$ cat src/rtl/load_store_unit_pkg.sv
// Shared encodings for the load-store unit: byte-enable patterns and FSM states.
package load_store_unit_pkg;

   // Byte-enable patterns presented by the core (right-aligned access size).
   localparam logic [3:0] BE_NONE = 4'b0000;
   localparam logic [3:0] BE_BYTE = 4'b0001;
   localparam logic [3:0] BE_HALF = 4'b0011;
   localparam logic [3:0] BE_WORD = 4'b1111;

   // Request life cycle: accept, check legality, bus access, hold result.
   typedef enum logic [1:0] {
      LSU_IDLE   = 2'd0,
      LSU_CHECK  = 2'd1,
      LSU_ACCESS = 2'd2,
      LSU_DONE   = 2'd3
   } lsu_state_t;

endpackage

$ cat src/rtl/lsu_align.sv
// Combinational lane logic: legality check, store replication/strobes,
// load lane extraction with sign or zero extension.
module lsu_align
   import load_store_unit_pkg::*;
#(
   parameter int DATA_WIDTH      = 32,
   parameter int BYTE_DATA_WIDTH = 4
) (
   input  logic [BYTE_DATA_WIDTH-1:0] be,
   input  logic [1:0]                 addr_lo,
   input  logic                       is_unsigned,
   input  logic [DATA_WIDTH-1:0]      wdata,
   input  logic [DATA_WIDTH-1:0]      rdata,
   output logic                       legal,
   output logic                       misalign,
   output logic [BYTE_DATA_WIDTH-1:0] wstrb,
   output logic [DATA_WIDTH-1:0]      wdata_rep,
   output logic [DATA_WIDTH-1:0]      rdata_ext
);

   localparam int HALF_WIDTH = DATA_WIDTH / 2;

   logic [7:0]            byte_sel;
   logic [HALF_WIDTH-1:0] half_sel;

   // Byte lane chosen by addr[1:0], half lane chosen by addr[1].
   assign byte_sel = 8'(rdata >> {addr_lo, 3'b000});
   assign half_sel = addr_lo[1] ? rdata[DATA_WIDTH-1:HALF_WIDTH] : rdata[HALF_WIDTH-1:0];

   // Decode the access size into legality, store lanes and extended load data.
   always_comb begin
      legal     = 1'b0;
      misalign  = 1'b0;
      wstrb     = be << addr_lo;
      wdata_rep = wdata;
      rdata_ext = rdata;
      case (be)
         BE_NONE: begin
            legal = 1'b0;
         end
         BE_BYTE: begin
            legal     = 1'b1;
            wdata_rep = {(DATA_WIDTH/8){wdata[7:0]}};
            rdata_ext = {{(DATA_WIDTH-8){~is_unsigned & byte_sel[7]}}, byte_sel};
         end
         BE_HALF: begin
            legal     = ~addr_lo[0];
            misalign  = addr_lo[0];
            wdata_rep = {(DATA_WIDTH/HALF_WIDTH){wdata[HALF_WIDTH-1:0]}};
            rdata_ext = {{(DATA_WIDTH-HALF_WIDTH){~is_unsigned & half_sel[HALF_WIDTH-1]}}, half_sel};
         end
         BE_WORD: begin
            legal    = (addr_lo == 2'b00);
            misalign = (addr_lo != 2'b00);
         end
         default: begin
            misalign = 1'b1;
         end
      endcase
   end

endmodule

$ cat src/rtl/load_store_unit.sv
// Load-store unit: accepts one core request, performs at most one aligned
// data-memory access and returns the extended load result.
//
// Core handshake: mem_req is raised and held by the core; mem_valid rises when
// the access is finished and stays high until mem_req is seen low, after which
// the unit returns to IDLE. Memory handshake: dmem_req is held until a single
// dmem_ack pulse; dmem_ack is only honoured while dmem_req is high.
module load_store_unit
   import load_store_unit_pkg::*;
#(
   parameter int DATA_WIDTH      = 32,
   parameter int BYTE_DATA_WIDTH = 4,
   parameter int ADDR_WIDTH      = 32
) (
   input  logic                       clk,
   input  logic                       rst,
   input  logic                       mem_req,
   input  logic                       mem_we,
   input  logic [BYTE_DATA_WIDTH-1:0] mem_byte_enable,
   input  logic                       mem_unsigned,
   input  logic [ADDR_WIDTH-1:0]      mem_addr,
   input  logic [DATA_WIDTH-1:0]      mem_wdata,
   output logic                       mem_valid,
   output logic [DATA_WIDTH-1:0]      mem_rdata,
   output logic                       mem_misalign,
   output logic                       dmem_req,
   output logic                       dmem_we,
   output logic [ADDR_WIDTH-3:0]      dmem_addr,
   output logic [DATA_WIDTH-1:0]      dmem_wdata,
   output logic [BYTE_DATA_WIDTH-1:0] dmem_wstrb,
   input  logic [DATA_WIDTH-1:0]      dmem_rdata,
   input  logic                       dmem_ack,
   output lsu_state_t                 dbg_state
);

   lsu_state_t                 state_q, state_d;
   logic                       req_we_q, req_we_d;
   logic [BYTE_DATA_WIDTH-1:0] req_be_q, req_be_d;
   logic                       req_uns_q, req_uns_d;
   logic [ADDR_WIDTH-1:0]      req_addr_q, req_addr_d;
   logic [DATA_WIDTH-1:0]      req_wdata_q, req_wdata_d;
   logic                       dmem_req_q, dmem_req_d;
   logic                       dmem_we_q, dmem_we_d;
   logic [ADDR_WIDTH-3:0]      dmem_addr_q, dmem_addr_d;
   logic [DATA_WIDTH-1:0]      dmem_wdata_q, dmem_wdata_d;
   logic [BYTE_DATA_WIDTH-1:0] dmem_wstrb_q, dmem_wstrb_d;
   logic                       mem_valid_q, mem_valid_d;
   logic [DATA_WIDTH-1:0]      mem_rdata_q, mem_rdata_d;
   logic                       mem_misalign_q, mem_misalign_d;

   logic                       al_legal;
   logic                       al_misalign;
   logic [BYTE_DATA_WIDTH-1:0] al_wstrb;
   logic [DATA_WIDTH-1:0]      al_wdata;
   logic [DATA_WIDTH-1:0]      al_rdata;

   lsu_align #(
      .DATA_WIDTH      (DATA_WIDTH),
      .BYTE_DATA_WIDTH (BYTE_DATA_WIDTH)
   ) u_align (
      .be          (req_be_q),
      .addr_lo     (req_addr_q[1:0]),
      .is_unsigned (req_uns_q),
      .wdata       (req_wdata_q),
      .rdata       (dmem_rdata),
      .legal       (al_legal),
      .misalign    (al_misalign),
      .wstrb       (al_wstrb),
      .wdata_rep   (al_wdata),
      .rdata_ext   (al_rdata)
   );

   // State and datapath registers with synchronous reset.
   always_ff @(posedge clk) begin
      if (rst) begin
         state_q        <= LSU_IDLE;
         req_we_q       <= 1'b0;
         req_be_q       <= '0;
         req_uns_q      <= 1'b0;
         req_addr_q     <= '0;
         req_wdata_q    <= '0;
         dmem_req_q     <= 1'b0;
         dmem_we_q      <= 1'b0;
         dmem_addr_q    <= '0;
         dmem_wdata_q   <= '0;
         dmem_wstrb_q   <= '0;
         mem_valid_q    <= 1'b0;
         mem_rdata_q    <= '0;
         mem_misalign_q <= 1'b0;
      end else begin
         state_q        <= state_d;
         req_we_q       <= req_we_d;
         req_be_q       <= req_be_d;
         req_uns_q      <= req_uns_d;
         req_addr_q     <= req_addr_d;
         req_wdata_q    <= req_wdata_d;
         dmem_req_q     <= dmem_req_d;
         dmem_we_q      <= dmem_we_d;
         dmem_addr_q    <= dmem_addr_d;
         dmem_wdata_q   <= dmem_wdata_d;
         dmem_wstrb_q   <= dmem_wstrb_d;
         mem_valid_q    <= mem_valid_d;
         mem_rdata_q    <= mem_rdata_d;
         mem_misalign_q <= mem_misalign_d;
      end
   end

   // Next-state logic: request sequencing through check, access and completion.
   always_comb begin
      state_d = state_q;
      case (state_q)
         LSU_IDLE:   if (mem_req) state_d = LSU_CHECK;
         LSU_CHECK:  state_d = al_legal ? LSU_ACCESS : LSU_DONE;
         LSU_ACCESS: if (dmem_req_q && dmem_ack) state_d = LSU_DONE;
         LSU_DONE:   if (!mem_req) state_d = LSU_IDLE;
         default:    state_d = LSU_IDLE;
      endcase
   end

   // Datapath updates per state; request inputs are only captured in IDLE.
   always_comb begin
      req_we_d       = req_we_q;
      req_be_d       = req_be_q;
      req_uns_d      = req_uns_q;
      req_addr_d     = req_addr_q;
      req_wdata_d    = req_wdata_q;
      dmem_req_d     = dmem_req_q;
      dmem_we_d      = dmem_we_q;
      dmem_addr_d    = dmem_addr_q;
      dmem_wdata_d   = dmem_wdata_q;
      dmem_wstrb_d   = dmem_wstrb_q;
      mem_valid_d    = mem_valid_q;
      mem_rdata_d    = mem_rdata_q;
      mem_misalign_d = mem_misalign_q;
      case (state_q)
         LSU_IDLE: begin
            if (mem_req) begin
               req_we_d    = mem_we;
               req_be_d    = mem_byte_enable;
               req_uns_d   = mem_unsigned;
               req_addr_d  = mem_addr;
               req_wdata_d = mem_wdata;
            end
         end
         LSU_CHECK: begin
            if (al_legal) begin
               dmem_req_d   = 1'b1;
               dmem_we_d    = req_we_q;
               dmem_addr_d  = req_addr_q[ADDR_WIDTH-1:2];
               dmem_wdata_d = req_we_q ? al_wdata : '0;
               dmem_wstrb_d = req_we_q ? al_wstrb : '0;
            end else begin
               // No-op or rejected: complete immediately with zero data.
               mem_valid_d    = 1'b1;
               mem_misalign_d = al_misalign;
               mem_rdata_d    = '0;
            end
         end
         LSU_ACCESS: begin
            if (dmem_req_q && dmem_ack) begin
               dmem_req_d     = 1'b0;
               dmem_we_d      = 1'b0;
               dmem_addr_d    = '0;
               dmem_wdata_d   = '0;
               dmem_wstrb_d   = '0;
               mem_valid_d    = 1'b1;
               mem_misalign_d = 1'b0;
               mem_rdata_d    = req_we_q ? '0 : al_rdata;
            end
         end
         LSU_DONE: begin
            if (!mem_req) begin
               mem_valid_d    = 1'b0;
               mem_misalign_d = 1'b0;
               mem_rdata_d    = '0;
            end
         end
         default: begin
            dmem_req_d = 1'b0;
         end
      endcase
   end

   assign mem_valid    = mem_valid_q;
   assign mem_rdata    = mem_rdata_q;
   assign mem_misalign = mem_misalign_q;
   assign dmem_req     = dmem_req_q;
   assign dmem_we      = dmem_we_q;
   assign dmem_addr    = dmem_addr_q;
   assign dmem_wdata   = dmem_wdata_q;
   assign dmem_wstrb   = dmem_wstrb_q;
   assign dbg_state    = state_q;

endmodule

$ cat config.mk
export PLATFORM = ihp-sg13g2
export DESIGN_NAME = load_store_unit
export DESIGN_NICKNAME = d
export VERILOG_FILES = /design/src/rtl/load_store_unit_pkg.sv /design/src/rtl/lsu_align.sv /design/src/rtl/load_store_unit.sv
export SDC_FILE = /design/constraint.sdc
export NUM_CORES = 1
export LEC_CHECK = 0
export BUFFER_PORTS_ARGS = -buffer_cell sg13g2_buf_2
export CORE_MARGIN = 35
export CORE_UTILIZATION = 50
export DETAILED_ROUTE_END_ITERATION = 8
export GPL_TIMING_DRIVEN = 0
export PLACE_DENSITY = 0.79
export SLEW_MARGIN = 10
export SYNTH_ARGS = -nofsm -noshare
export SYNTH_HDL_FRONTEND = slang
export SYNTH_HIERARCHICAL = 1
export SYNTH_SLANG_ARGS = --single-unit
$ cat constraint.sdc
create_clock -name clk -period 1.37 [get_ports clk]
set_clock_uncertainty 0.05 [all_clocks]
set_input_delay 0.274 -clock clk [delete_from_list [all_inputs] [get_ports clk]]
set_output_delay 0.274 -clock clk [all_outputs]
set_load 0.01 [all_outputs]
$ cat ihp-sg13g2_excerpts/config.mk
# Some lines of ihp-sg13g2/config.mk
# A value set with ?= is a default, which the design's own settings replace.
export DONT_USE_CELLS += \
sg13g2_lgcp_1 \
sg13g2_sighold \
sg13g2_slgcp_1 \
sg13g2_dfrbp_2
export CORE_MARGIN ?= 17.5
export PLACE_DENSITY ?= 0.65
export MIN_ROUTING_LAYER    ?= Metal2
export MAX_ROUTING_LAYER    ?= Metal5
$ cat ihp-sg13g2_excerpts/tech.lef
# Some lines of ihp-sg13g2/lef/sg13g2_tech.lef
LAYER Metal2
  TYPE ROUTING ;
  DIRECTION VERTICAL ;
  PITCH 0.48 ;
  WIDTH 0.20 ;
END Metal2
LAYER Metal3
  TYPE ROUTING ;
  DIRECTION HORIZONTAL ;
  PITCH 0.42 ;
  WIDTH 0.20 ;
END Metal3
LAYER Metal4
  TYPE ROUTING ;
  DIRECTION VERTICAL ;
  PITCH 0.48 ;
  WIDTH 0.20 ;
END Metal4
LAYER Metal5
  TYPE ROUTING ;
  DIRECTION HORIZONTAL ;
  PITCH 0.42 ;
  WIDTH 0.20 ;
END Metal5
# Some lines of ihp-sg13g2/lef/sg13g2_stdcell.lef
SITE CoreSite
  CLASS CORE ;
  SIZE 0.48 BY 3.78 ;
END CoreSite
$ cat ihp-sg13g2_excerpts/setRC.tcl
# Some lines of ihp-sg13g2/setRC.tcl
# kohm/um and pF/um, for estimates until the routed wires are extracted.
set_layer_rc -layer Metal2 -resistance 2.53519E-03 -capacitance 1.69121E-04
set_layer_rc -layer Metal3 -resistance 1.54329E-03 -capacitance 1.82832E-04
set_layer_rc -layer Metal4 -resistance 6.31424E-04 -capacitance 1.66454E-04
set_layer_rc -layer Metal5 -resistance 6.84051E-04 -capacitance 8.57431E-05
set_wire_rc -signal -resistance 2.07259E-03 -capacitance 1.73072E-04
set_wire_rc -clock -resistance 2.48603E-03 -capacitance 1.44812E-04
$ cat ihp-sg13g2_excerpts/cells.lib
/* Excerpt of the cell library that the flow read, with its values unchanged. Cells: for some kinds
   of gate, the type with the most instances after synthesis of run 1. It also covers part of the
   worst setup path after layout of run 1. Delay tables are given for some arcs of that path, cut to
   the rows and columns near its slews and loads. Everything else is left out. */
/* ihp-sg13g2/lib/sg13g2_stdcell_typ_1p20V_25C.lib */
library (sg13g2_stdcell_typ_1p20V_25C) {
  delay_model : table_lookup;
  capacitive_load_unit (1,pf);
  leakage_power_unit : "1pW";
  time_unit : "1ns";
  voltage_unit : "1V";
  nom_temperature : 25;
  nom_voltage : 1.2;
  operating_conditions (sg13g2_stdcell_typ_1p20V_25C) {
    process : 1;
    temperature : 25;
    voltage : 1.2;
  }
  lu_table_template (TIMING_DELAY_7x7ds1) {
    variable_1 : input_net_transition;
    variable_2 : total_output_net_capacitance;
  }
  cell (sg13g2_a21oi_1) {
    area : 9.072;
    cell_leakage_power : 114.477;
    pin (Y) {
      direction : "output";
      function : "!((A1*A2)+B1)";
    }
    pin (A1) {
      direction : "input";
      capacitance : 0.00301392;
      rise_capacitance : 0.00298592;
      fall_capacitance : 0.00304192;
    }
    pin (A2) {
      direction : "input";
      capacitance : 0.00304949;
      rise_capacitance : 0.00309582;
      fall_capacitance : 0.00300316;
    }
    pin (B1) {
      direction : "input";
      capacitance : 0.00287829;
      rise_capacitance : 0.0029488;
      fall_capacitance : 0.00280779;
    }
  }
  cell (sg13g2_and2_2) {
    area : 10.8864;
    pin (X) {
      direction : "output";
      function : "(A*B)";
      timing () {
        related_pin : "A";
        timing_sense : positive_unate;
        timing_type : combinational;
        cell_rise (TIMING_DELAY_7x7ds1) {
          index_1 ("0.0966, 0.174");
          index_2 ("0.001, 0.0468");
          values ( \
            "0.118442, 0.19711", \
            "0.144467, 0.225039" \
          );
        }
      }
    }
    pin (A) {
      direction : "input";
      capacitance : 0.00253864;
      rise_capacitance : 0.00254264;
      fall_capacitance : 0.00253463;
    }
    pin (B) {
      direction : "input";
      capacitance : 0.00255322;
      rise_capacitance : 0.00261141;
      fall_capacitance : 0.00249503;
    }
  }
  cell (sg13g2_buf_1) {
    area : 7.2576;
    pin (X) {
      direction : "output";
      function : "A";
      timing () {
        related_pin : "A";
        timing_sense : positive_unate;
        timing_type : combinational;
        cell_fall (TIMING_DELAY_7x7ds1) {
          index_1 ("0.0186, 0.0966");
          index_2 ("0.001, 0.0234");
          values ( \
            "0.0526983, 0.107891", \
            "0.0854813, 0.142136" \
          );
        }
      }
    }
    pin (A) {
      direction : "input";
      capacitance : 0.00226339;
      rise_capacitance : 0.00229273;
      fall_capacitance : 0.00223405;
    }
  }
  cell (sg13g2_dfrbpq_1) {
    area : 48.9888;
    cell_leakage_power : 510.516;
    pin (Q) {
      direction : "output";
      function : "IQ";
    }
    pin (CLK) {
      direction : "input";
      capacitance : 0.00276968;
      rise_capacitance : 0.00296935;
      fall_capacitance : 0.00253673;
    }
    pin (D) {
      direction : "input";
      capacitance : 0.00141962;
      rise_capacitance : 0.00140953;
      fall_capacitance : 0.00142972;
    }
    pin (RESET_B) {
      direction : "input";
      capacitance : 0.00508666;
      rise_capacitance : 0.00509659;
      fall_capacitance : 0.00507838;
    }
    ff (IQ,IQN) {
      clear : "RESET_B'";
      clocked_on : "CLK";
      next_state : "D";
    }
  }
  cell (sg13g2_inv_1) {
    area : 5.4432;
    cell_leakage_power : 63.0032;
    pin (Y) {
      direction : "output";
      function : "!(A)";
    }
    pin (A) {
      direction : "input";
      capacitance : 0.00286745;
      rise_capacitance : 0.0029192;
      fall_capacitance : 0.00281571;
    }
  }
  cell (sg13g2_nand2_1) {
    area : 7.2576;
    cell_leakage_power : 81.2456;
    pin (Y) {
      direction : "output";
      function : "!(A*B)";
    }
    pin (A) {
      direction : "input";
      capacitance : 0.00288593;
      rise_capacitance : 0.00292764;
      fall_capacitance : 0.00284422;
    }
    pin (B) {
      direction : "input";
      capacitance : 0.00297812;
      rise_capacitance : 0.00309603;
      fall_capacitance : 0.0028602;
    }
  }
  cell (sg13g2_nand2_2) {
    area : 10.8864;
    pin (Y) {
      direction : "output";
      function : "!(A*B)";
      timing () {
        related_pin : "A";
        timing_sense : negative_unate;
        timing_type : combinational;
        cell_fall (TIMING_DELAY_7x7ds1) {
          index_1 ("0.0186, 0.0966, 0.174");
          index_2 ("0.001, 0.0468");
          values ( \
            "0.027759, 0.128487", \
            "0.0486642, 0.169885", \
            "0.0604594, 0.205843" \
          );
        }
      }
    }
    pin (A) {
      direction : "input";
      capacitance : 0.00559162;
      rise_capacitance : 0.00568422;
      fall_capacitance : 0.00549903;
    }
    pin (B) {
      direction : "input";
      capacitance : 0.00571313;
      rise_capacitance : 0.00595231;
      fall_capacitance : 0.00547395;
    }
  }
  cell (sg13g2_o21ai_1) {
    area : 9.072;
    cell_leakage_power : 126.64;
    pin (Y) {
      direction : "output";
      function : "!((A1+A2)*B1)";
      timing () {
        related_pin : "A2";
        timing_sense : negative_unate;
        timing_type : combinational;
        cell_rise (TIMING_DELAY_7x7ds1) {
          index_1 ("0.0186, 0.0966");
          index_2 ("0.001, 0.0234");
          values ( \
            "0.0584838, 0.216364", \
            "0.0878974, 0.251992" \
          );
        }
      }
    }
    pin (A1) {
      direction : "input";
      capacitance : 0.00337155;
      rise_capacitance : 0.00346418;
      fall_capacitance : 0.00327892;
    }
    pin (A2) {
      direction : "input";
      capacitance : 0.0033406;
      rise_capacitance : 0.00352754;
      fall_capacitance : 0.00315366;
    }
    pin (B1) {
      direction : "input";
      capacitance : 0.00320963;
      rise_capacitance : 0.00329962;
      fall_capacitance : 0.00311964;
    }
  }
}
# == Yosys cells after proc, flatten, opt, wreduce, memory -nomap -nowiden ==
# Cells that the tools add are included.
# totals
out_inout_bits,104
elab_cells,80
register_bits,174
input_bits,106
# op_classes
n_bitwise,4
n_eq_ne,11
n_mux,37
reduce_logical,12
shifts,2
# op_table
cell,count
$mux W32,7
$pmux W32 S2,3
$pmux W32 S3,1
$mux W30,2
$pmux W30 S2,1
$shr A32 B5 Y8,1
$mux W16,1
$mux W4,3
$pmux W1 S3,4
$ne A2 B2 Y1 const B,5
$mux W1,8
$pmux W2 S4,1
$pmux W4 S2,1
$mux W2,3
$reduce_and A3 Y1,2
$eq A2 B2 Y1 const B,2
$eq A4 B1 Y1 const B,1
$eq A4 B2 Y1 const B,1
$eq A4 B4 Y1 const B,1
$logic_not A2 Y1,2
$logic_not A4 Y1,1
$pmux W1 S2,2
$reduce_and A4 Y1,1
$reduce_bool A2 Y1,2
8 further kinds,10

# == Longest topological paths before layout ==
# Gate-level depths: netlist of run 1.
# logic_depth
depth_word,6
depth_mapped,12
mapped_depth_nobuf,8

# == By module ==
# The synthesis of run 1 kept the hierarchy.
# modules_own_cells
mod,cells_each,instances,area_each_um2
load_store_unit,770,1,13809.3
lsu_align,187,1,2001.0

# == Least setup slack after synthesis of run 1 ==
# Ideal clock, no wire load.
# synth_path
path_kind,register to register
startpoint,reg req_addr_q[1]
endpoint,"reg dmem_wdata_q[24], in the netlist dmem_wdata[24]"
n_path_buf,4
arrival_ps,1219
stages_incl_launch_ff,11
setup_slack_ps,-27
required_time_ps,1192
cell_sequence,dfrbpq_1 > buf_2 > buf_1 > o21ai_1 > and2_1 > nand2_2 > nor4_1 > buf_2 > buf_2 > nand2_1 > o21ai_1
# synth_via
elab_chain_len,4
# synth_rtl
item,line,rtl
"start, declared",load_store_unit.sv:40,"logic [ADDR_WIDTH-1:0] req_addr_q, req_addr_d;"
"start signal, assigned",load_store_unit.sv:95,req_addr_q <= req_addr_d;
$logic_not A2 Y1,lsu_align.sv:53,legal = (addr_lo == 2'b00);
$pmux W1 S3,lsu_align.sv:37,case (be)
net al_legal,load_store_unit.sv:51,logic al_legal;
$ne A2 B2 Y1 (no line),-,
$reduce_and A3 Y1 (no line),-,
"end signal, assigned",load_store_unit.sv:100,dmem_wdata_q <= dmem_wdata_d;
"end, declared",load_store_unit.sv:45,"logic [DATA_WIDTH-1:0] dmem_wdata_q, dmem_wdata_d;"
# The timed path passes the listed nets, and every way through them passes these cells.
# A chain may end at the register's enable or synchronous reset.

# == Worst setup path in the final report of run 1 ==
# layout_path
startpoint,reg req_be_q[1]
endpoint,"reg dmem_addr_q[20], in the netlist dmem_addr[20]"
# layout_via
elab_chain_len,4
# layout_rtl
item,line,rtl
"start, declared",load_store_unit.sv:38,"logic [BYTE_DATA_WIDTH-1:0] req_be_q, req_be_d;"
"start signal, assigned",load_store_unit.sv:93,req_be_q <= req_be_d;
$eq A4 B4 Y1 (tied with other cells),lsu_align.sv:37,
$pmux W1 S3 (*),lsu_align.sv:37,
net al_legal,load_store_unit.sv:51,
$ne A2 B2 Y1 (no line) (*),-,
$reduce_and A3 Y1 (no line) (*),-,
"end signal, assigned",load_store_unit.sv:99,dmem_addr_q <= dmem_addr_d;
"end, declared",load_store_unit.sv:44,"logic [ADDR_WIDTH-3:0] dmem_addr_q, dmem_addr_d;"
# The timed path passes the listed nets; every way through them passes the cells marked *.

# == Use of the excerpt's cells after synthesis of run 1 ==
# synth_cell_usage
lib_cell,count,total_area_um2
nand2_1,222,1611.2
dfrbpq_1,174,8524.1
a21oi_1,97,880.0
inv_1,82,446.3
o21ai_1,79,716.7
buf_1,36,261.3
nand2_2,1,10.9
other types (24),266,3359.9
all cells,957,15810.3

# == Cell delays on the worst setup path of the routed design of run 1 ==
# With extracted wires. A load is pins plus wire; the timer also models wire resistance, so a delay can differ from the table's value at that load.
# layout_launch
path_kind,register to register
launch_clk_at_ns,0.3716
# layout_path_arcs
lib_cell,pins,edges,wire_delay_in_ns,in_slew_ns,load_cap_pF,cell_delay_ns,t_out_ns
dfrbpq_2,CLK to Q,rise to rise,0.0000,0.0267,0.0241,0.2074,0.5790
buf_8,A to X,rise to rise,0.0006,0.0607,0.0206,0.0840,0.6635
buf_16,A to X,rise to rise,0.0001,0.0253,0.0233,0.0636,0.7272
nand3_1,A to Y,rise to fall,0.0004,0.0200,0.0041,0.0632,0.7909
o21ai_1,A2 to Y,fall to rise,0.0000,0.0687,0.0074,0.1238,0.9146
and2_2,A to X,rise to rise,0.0001,0.1104,0.0156,0.1483,1.0630
nand2_2,B to Y,rise to fall,0.0002,0.0508,0.0242,0.0964,1.1596
buf_1,A to X,fall to fall,0.0001,0.0905,0.0062,0.0961,1.2558
nor3_2,C to Y,fall to rise,0.0000,0.0306,0.0243,0.1557,1.4116
buf_2,A to X,rise to rise,0.0003,0.1849,0.0195,0.1496,1.5615
buf_8,A to X,rise to rise,0.0001,0.0546,0.0670,0.0985,1.6601
nand2_2,A to Y,rise to fall,0.0012,0.0462,0.0072,0.0499,1.7112
o21ai_1,B1 to Y,fall to rise,0.0001,0.0377,0.0088,0.0606,1.7719
# layout_path_end
arrival_ns,1.7720
required_time_ns,1.5467
setup_slack_ns,-0.2253

==> results.yml, run 1 <==
power:
  p_leak_nw: 698
  ir_worst_vdd_mv: 10.1
  power_density_nw_per_um2: 605
final_layout:
  fillCellCount: 1287
  final_util_pct: 74.7
  final_area_um2: 23100
  fin_nets: 1612
  multi_input_area_um2: 6210
  drive_above_1_share_pct: 29.3
  area_delta_synth_final_pct: 45.9
  register_area_um2: 8530
  diodes: 0
grt:
  grt_use_total_pct: 9.15
  antenna_found_initial: 0
  overflow: 0
  grt_pass1_vias: 8247
  grt_pass1_wl_um: 63000
  grt_max_degree: 17
clock_network:
  clock_latency_ns: 0.37
  clockBufferDepth: 3
  cts_sinks: 174
  clkTransAtPathRegs_ns: 0.03
  htree_levels: 5
  cts_made_buffers: 49
  cts-root-buf: "buf_8"
  cts_tree: "done"
sta:
  drv_fanout: 1
  finalHoldViolations: 0
  hold_ws_ns: 0.0204
  setup_viol: 100
  drv_slew: 0
  slew-limit-headroom_pct: 85.8
  tightest_slew_ns: 0.355
  rsz0062_at_grt: "true"
  period_minus_slack_ns: 1.60
  setup_slack_ns: -0.225
  fin_crit_sh_pct: 116
  fmax_mhz: 627
yosys:
  synth_xor_area_share_pct: 0
  synth.area.top_cells: "dfrbpq_1 (54%), nand2_1 (10%), mux2_1 (6.9%)"
  syn_inst: 957
  synth_most_common_cell: "nand2_1"
  netlist_area_um2: 15800
  avgSynthCellArea_um2: 16.5
  ys_ff_latch: 174
  yosysWarnings: 4
  synth_compound_area_share_pct: 12.8
  synthSimpleGateAreaFrac_pct: 17.6
  synth_comb_area_leader: "simple AND/OR/NAND/NOR gates"
  yosys-mux-area-fraction_pct: 7.13
  synth.top_cell.area_share_pct: 53.9
  yosysTopAreaCell: "dfrbpq_1"
  synth_ff_type: "dfrbpq_1"
  synth_cell_types: 31
  synth_commonest_cells: "nand2_1 (222), dfrbpq_1 (174), a21oi_1 (97)"
  yosysSeqAreaShare_pct: 53.9
outcome:
  status: "finished with violations"
  violations: "max-fanout violations, negative setup slack"
critical_path:
  reg2reg_slack_ns: -0.23
  critPathRequiredTime_ns: 1.55
  cp-end-kind: "flop"
  critPathKind: "reg2reg"
  reg2reg_to: "dmem_addr[20]$_SDFFE_PP0P_"
  arrival_ns: 1.77
  rr_worst_depth: 12
  path_max_fanout: 8
  crit_end: "dmem_addr[20]$_SDFFE_PP0P_"
  start_kind: "flop"
  crit_start: "req_be_q[1]$_SDFFE_PP0P_"
  timing.rr.start: "req_be_q[1]$_SDFFE_PP0P_"
placement:
  numPortBuffers: 209
  place_area_um2: 19400
  gp_congestion: 0.541
  place_hpwl_um: 33500
floorplan:
  rows: 46
  coreArea_um2: 30900
  well_tap_count: 0
  die_x_um: 248
  start_util_pct: 51.2
  dieHeight_um: 248
  boundaryPins: 210
  dieArea_um2: 61400
route:
  drc: 0
  dr.pass1.iters: 5
  antenna_left: 0
  metal4_length_um: 2590
  wl_metal3_um: 19000
  wl_metal2_um: 23300
  wirelength_um: 45000
  drt_iter0_markers: 569
  vias_per_cell: 5.46
  wl_per_cell_um: 29.6
  vias: 8281
run:
  max_cap_viol_count: 0
worst_hold_path:
  hold_path_class: "in2reg"
## flip-flops by register name, summed over array words and instances (netlist names), 2 cells and up
signal,cells
dmem_wdata,32
mem_rdata,32
req_addr_q,32
req_wdata_q,32
dmem_addr,30
dmem_wstrb,4
req_be_q,4
dbg_state,2
## logic make-up (layout without fill, tap and decap cells)
family	count (synthesis)	count (layout)
compound gates	211	211
buf+inv	161	549
flops	174	174
mux	61	61
other cells	1	174
simple gates	349	349
## layer usage
metal   global-route usage [%]  vias to the layer above  part of all wire [%]
Metal1                       -                     4175                     -
Metal4                   0.659                        6                   5.7
Metal2                    22.7                     3789                    52
Metal5                       0                        -                 0.051
Metal3                    14.1                      311                    42
## cell usage in the layout (no fill, tap or decap), types with 3 or more instances in the layout
master	instances
nand2_1	155
buf_2	247
dlygate4sd3_1	10
dfrbpq_2	5
nand3_1	3
a21o_1	23
nor2_1	8
dfrbpq_1	169
tiehi	174
buf_8	64
mux2_1	60
a22oi_1	10
and2_1	50
buf_4	6
nor2b_1	36
o21ai_1	79
buf_16	42
buf_1	83
nand2b_1	3
inv_1	94
nor2_2	3
nand2_2	68
a21oi_1	97
nor3_1	11
## layout make-up
class / count / share of cell area (%)
buffer: 75 / 5.09
multi-input combinational: 621 / 26.9
clock buffer: 49 / 6.52
tie: 174 / 5.48
inverter: 83 / 2.03
sequential: 174 / 37.0
timing repair buffer: 328 / 16.6
clock inverter: 14 / 0.330
## worst max-delay path, cell delays in order (launching register included)
cell and delay, ns:
dfrbpq_2 0.21, buf_8 0.08, buf_16 0.06, nand3_1 0.06, o21ai_1 0.12, and2_2 0.15, nand2_2 0.10, buf_1 0.10
nor3_2 0.16, buf_2 0.15, buf_8 0.10, nand2_2 0.05, o21ai_1 0.06
## what timing repair did
action                     CTS  global route
resized for setup          180            44
pin swaps                   39            11
setup endpoints to repair  173           160
gates cloned                 0             0
hold endpoints to repair     2             8
setup buffers               32            20
hold buffers                 2             8
## worst min path at each step
| stage | from | to | slack (ns) | depth (start not counted) |
|---|---|---|---|---|
| after floorplan | req_addr_q[2]$_SDFFE_PP0P_ | dmem_addr[0]$_SDFFE_PP0P_ | 0.21 | 2 |
| after global placement | req_addr_q[18]$_SDFFE_PP0P_ | dmem_addr[16]$_SDFFE_PP0P_ | 0.22 | 2 |
| after detailed placement | req_addr_q[9]$_SDFFE_PP0P_ | dmem_addr[7]$_SDFFE_PP0P_ | 0.22 | 2 |
| after CTS | mem_wdata[4] | req_wdata_q[4]$_SDFFE_PP0P_ | 0.0005 | 3 |
| after global routing | mem_wdata[0] | req_wdata_q[0]$_SDFFE_PP0P_ | -0.001 | 3 |
| final | mem_unsigned | req_uns_q$_SDFFE_PP0P_ | 0.02 | 3 |
## metrics by stage
stage	cells	worst slack [ns]	TNS (ns)	total power, mW
2_1_floorplan	1130	-0.00698	-0.157	8.01
3_3_place_gp	1339	-0.352	-26.12	8.34
3_5_place_dp	1401	-0.953	-90.95	8.43
4_1_cts	1496	-0.276	-24.52	13.8
5_1_grt	1518	-0.332	-28.57	14.3
6_report	1518	-0.225	-17.41	13.9
## report_power, final
group	switching, mW	internal [mW]
sequential	0.0996	7.13
clock	1.70	3.49
combinational	0.723	0.799
total	2.53	11.4
No activity file was read; power rests on OpenSTA's default activity.
==> run 2, diff against run 1 <==
Settings changed: CORE_ASPECT_RATIO set to 0.6.
==> run 2 against run 1 <==
  * The flow still finishes with violations (max-fanout violations, negative setup slack)
  * Fmax decreased by 1.1%
  * Final cell count decreased by 1.1%
  * Core utilization decreased by 0.21 points
  * Combinational power about the same
  * Clock power about the same
  * Critical path type unchanged
  * First-iteration DRC count increased by 10%
  * Die area increased by 1.3%
  * Critical endpoint is now dmem_wdata[24]$_SDFFE_PP0P_
  * Critical path depth increased by 1
  * Highest routed layer unchanged
  * Sequential share of layout area increased by 0.74 points
  * Hold slack improved by 0.0056 ns
  * Count of clock-buffer cells in the layout unchanged
==> results.yml, run 2 (synthesis gave the netlist of run 1 again) <==
outcome:
  status: "finished with violations"
  violations: "max-fanout violations, negative setup slack"
sta:
  fin_crit_sh_pct: 118
  finalHoldViolations: 0
  hold_ws_ns: 0.0259
  setup_slack_ns: -0.243
  setup_viol: 99
  rsz0062_at_grt: "true"
  slew-limit-headroom_pct: 86.0
  fin_setup_tns_ns: -19.35
  period_minus_slack_ns: 1.61
  drv_fanout: 1
  fmax_mhz: 620
  drv_slew: 0
  tightest_slew_ns: 0.350
power:
  seqPwrFrac_pct: 51.7
  p_leak_nw: 670
  ir_worst_vdd_mv: 9.90
  p_comb_share_pct: 10.9
  swShare_pct: 18.3
  power_frac_clock_pct: 37.4
  power_density_nw_per_um2: 618
  intPower_mw: 11.4
  p_sw_mw: 2.55
route:
  drc: 0
  antenna_left: 0
  vias_per_cell: 5.37
  dr.pass1.iters: 5
  wirelength_um: 45600
  wl_per_cell_um: 30.3
  vias: 8069
  drt_iter0_markers: 627
floorplan:
  boundaryPins: 210
  dieHeight_um: 208
  coreArea_um2: 30400
  well_tap_count: 0
  start_util_pct: 52.1
  rows: 35
  die_x_um: 300
  dieArea_um2: 62200
grt:
  grt_max_degree: 17
  overflow: 0
  grt_use_total_pct: 9.21
  grt_pass1_vias: 8432
  antenna_found_initial: 0
  grt_pass1_wl_um: 64200
final_layout:
  drive_above_1_share_pct: 27.3
  mostFrequentLayoutCell: "buf_2"
  fin_nets: 1596
  area_delta_synth_final_pct: 43.0
  final_area_um2: 22600
  layout_common_cells: "buf_2 (258), nand2_1 (194), tiehi (174)"
  final_util_pct: 74.5
  diodes: 0
worst_hold_path:
  hold_path_class: "in2reg"
clock_network:
  clkTransAtPathRegs_ns: 0.03
  clockBufferDepth: 3
  cts_sinks: 174
  cts_tree: "done"
  clock_latency_ns: 0.37
  htree_levels: 5
  cts-root-buf: "buf_8"
  cts_made_buffers: 49
placement:
  numPortBuffers: 209
  place_area_um2: 19400
  place_hpwl_um: 35000
  place_ws_ns: -1.05
  gp_congestion: 0.572
critical_path:
  cp-end-kind: "flop"
  critPathRequiredTime_ns: 1.55
  start_kind: "flop"
  critPathKind: "reg2reg"
  arrival_ns: 1.79
  path_max_fanout: 8
run:
  max_cap_viol_count: 0
==> run 2: changes by cell type in the layout (fill, tap and decap cells not counted), sizes merged <==
cell / previous run / this run
buf: 442 / 434
dlygate4sd3: 10 / 2
==> run 2: through the flow <==
stage	total power [mW]	instances
2_1_floorplan	8.01	1130
3_3_place_gp	8.35	1339
3_5_place_dp	8.45	1401
4_1_cts	13.9	1496
5_1_grt	14.3	1502
6_report	14.0	1502
==> run 2: power by group through the flow <==
stage / Sequential (mW) / Clock, mW / Combinational (mW)
after floorplan: 7.25 / 0 / 0.762
after global placement: 7.26 / 0 / 1.08
after detailed placement: 7.27 / 0 / 1.18
after CTS: 7.21 / 5.24 / 1.42
after global routing: 7.23 / 5.46 / 1.63
final: 7.22 / 5.22 / 1.52
==> run 2: layer usage <==
layer | GRT usage (%) | vias to the layer above | wire length [um] | share of wire (%)
Metal4 | 0.249 | 7 | 1110 | 2.4
Metal2 | 21.4 | 3719 | 23500 | 52
Metal3 | 15.8 | 201 | 20900 | 46
Metal5 | 0 | - | 60 | 0.13
Metal1 | - | 4142 | - | -
==> run 2: final timing paths <==
| kind | startpoint | end | slack [ns] | cells past startpoint |
|---|---|---|---|---|
| worst min register to register | req_addr_q[25]$_SDFFE_PP0P_ | dmem_addr[23]$_SDFFE_PP0P_ | 0.23 | 2 |
| worst max-delay path | req_be_q[2]$_SDFFE_PP0P_ | dmem_wdata[24]$_SDFFE_PP0P_ | -0.24 | 13 |
| worst min-delay path | mem_addr[8] | req_addr_q[8]$_SDFFE_PP0P_ | 0.03 | 3 |
| worst max register to register | req_be_q[2]$_SDFFE_PP0P_ | dmem_wdata[24]$_SDFFE_PP0P_ | -0.24 | 13 |
==> run 2: area by class of cell <==
class	instances	area, um2
Clock inverter	14	76.2
Sequential cell	174	8530
Tie cell	174	1260
Timing Repair Buffer	314	3500
Clock buffer	49	1500
Fill cell	1326	7750
Multi-Input combinational cell	621	6100
Inverter	83	466
Buffer	73	1170
==> run 2: critical path: stages (launching register included) <==
cell and delay, ns:
dfrbpq_2 0.20, buf_2 0.09, nor2_2 0.09, nand2_1 0.09, o21ai_1 0.07, and2_2 0.16
nand2_2 0.10, nor4_2 0.12, buf_2 0.13, buf_8 0.11, buf_16 0.08, buf_16 0.07
nand2_2 0.05, o21ai_1 0.05
==> run 2: timing repair <==
item,4_1_cts,5_1_grt
endpoints found under the setup margin,163,167
setup buffers,31,13
gates resized for setup,120,65
hold buffers,2,0
pin swaps,9,19
endpoints found under the hold margin,2,0
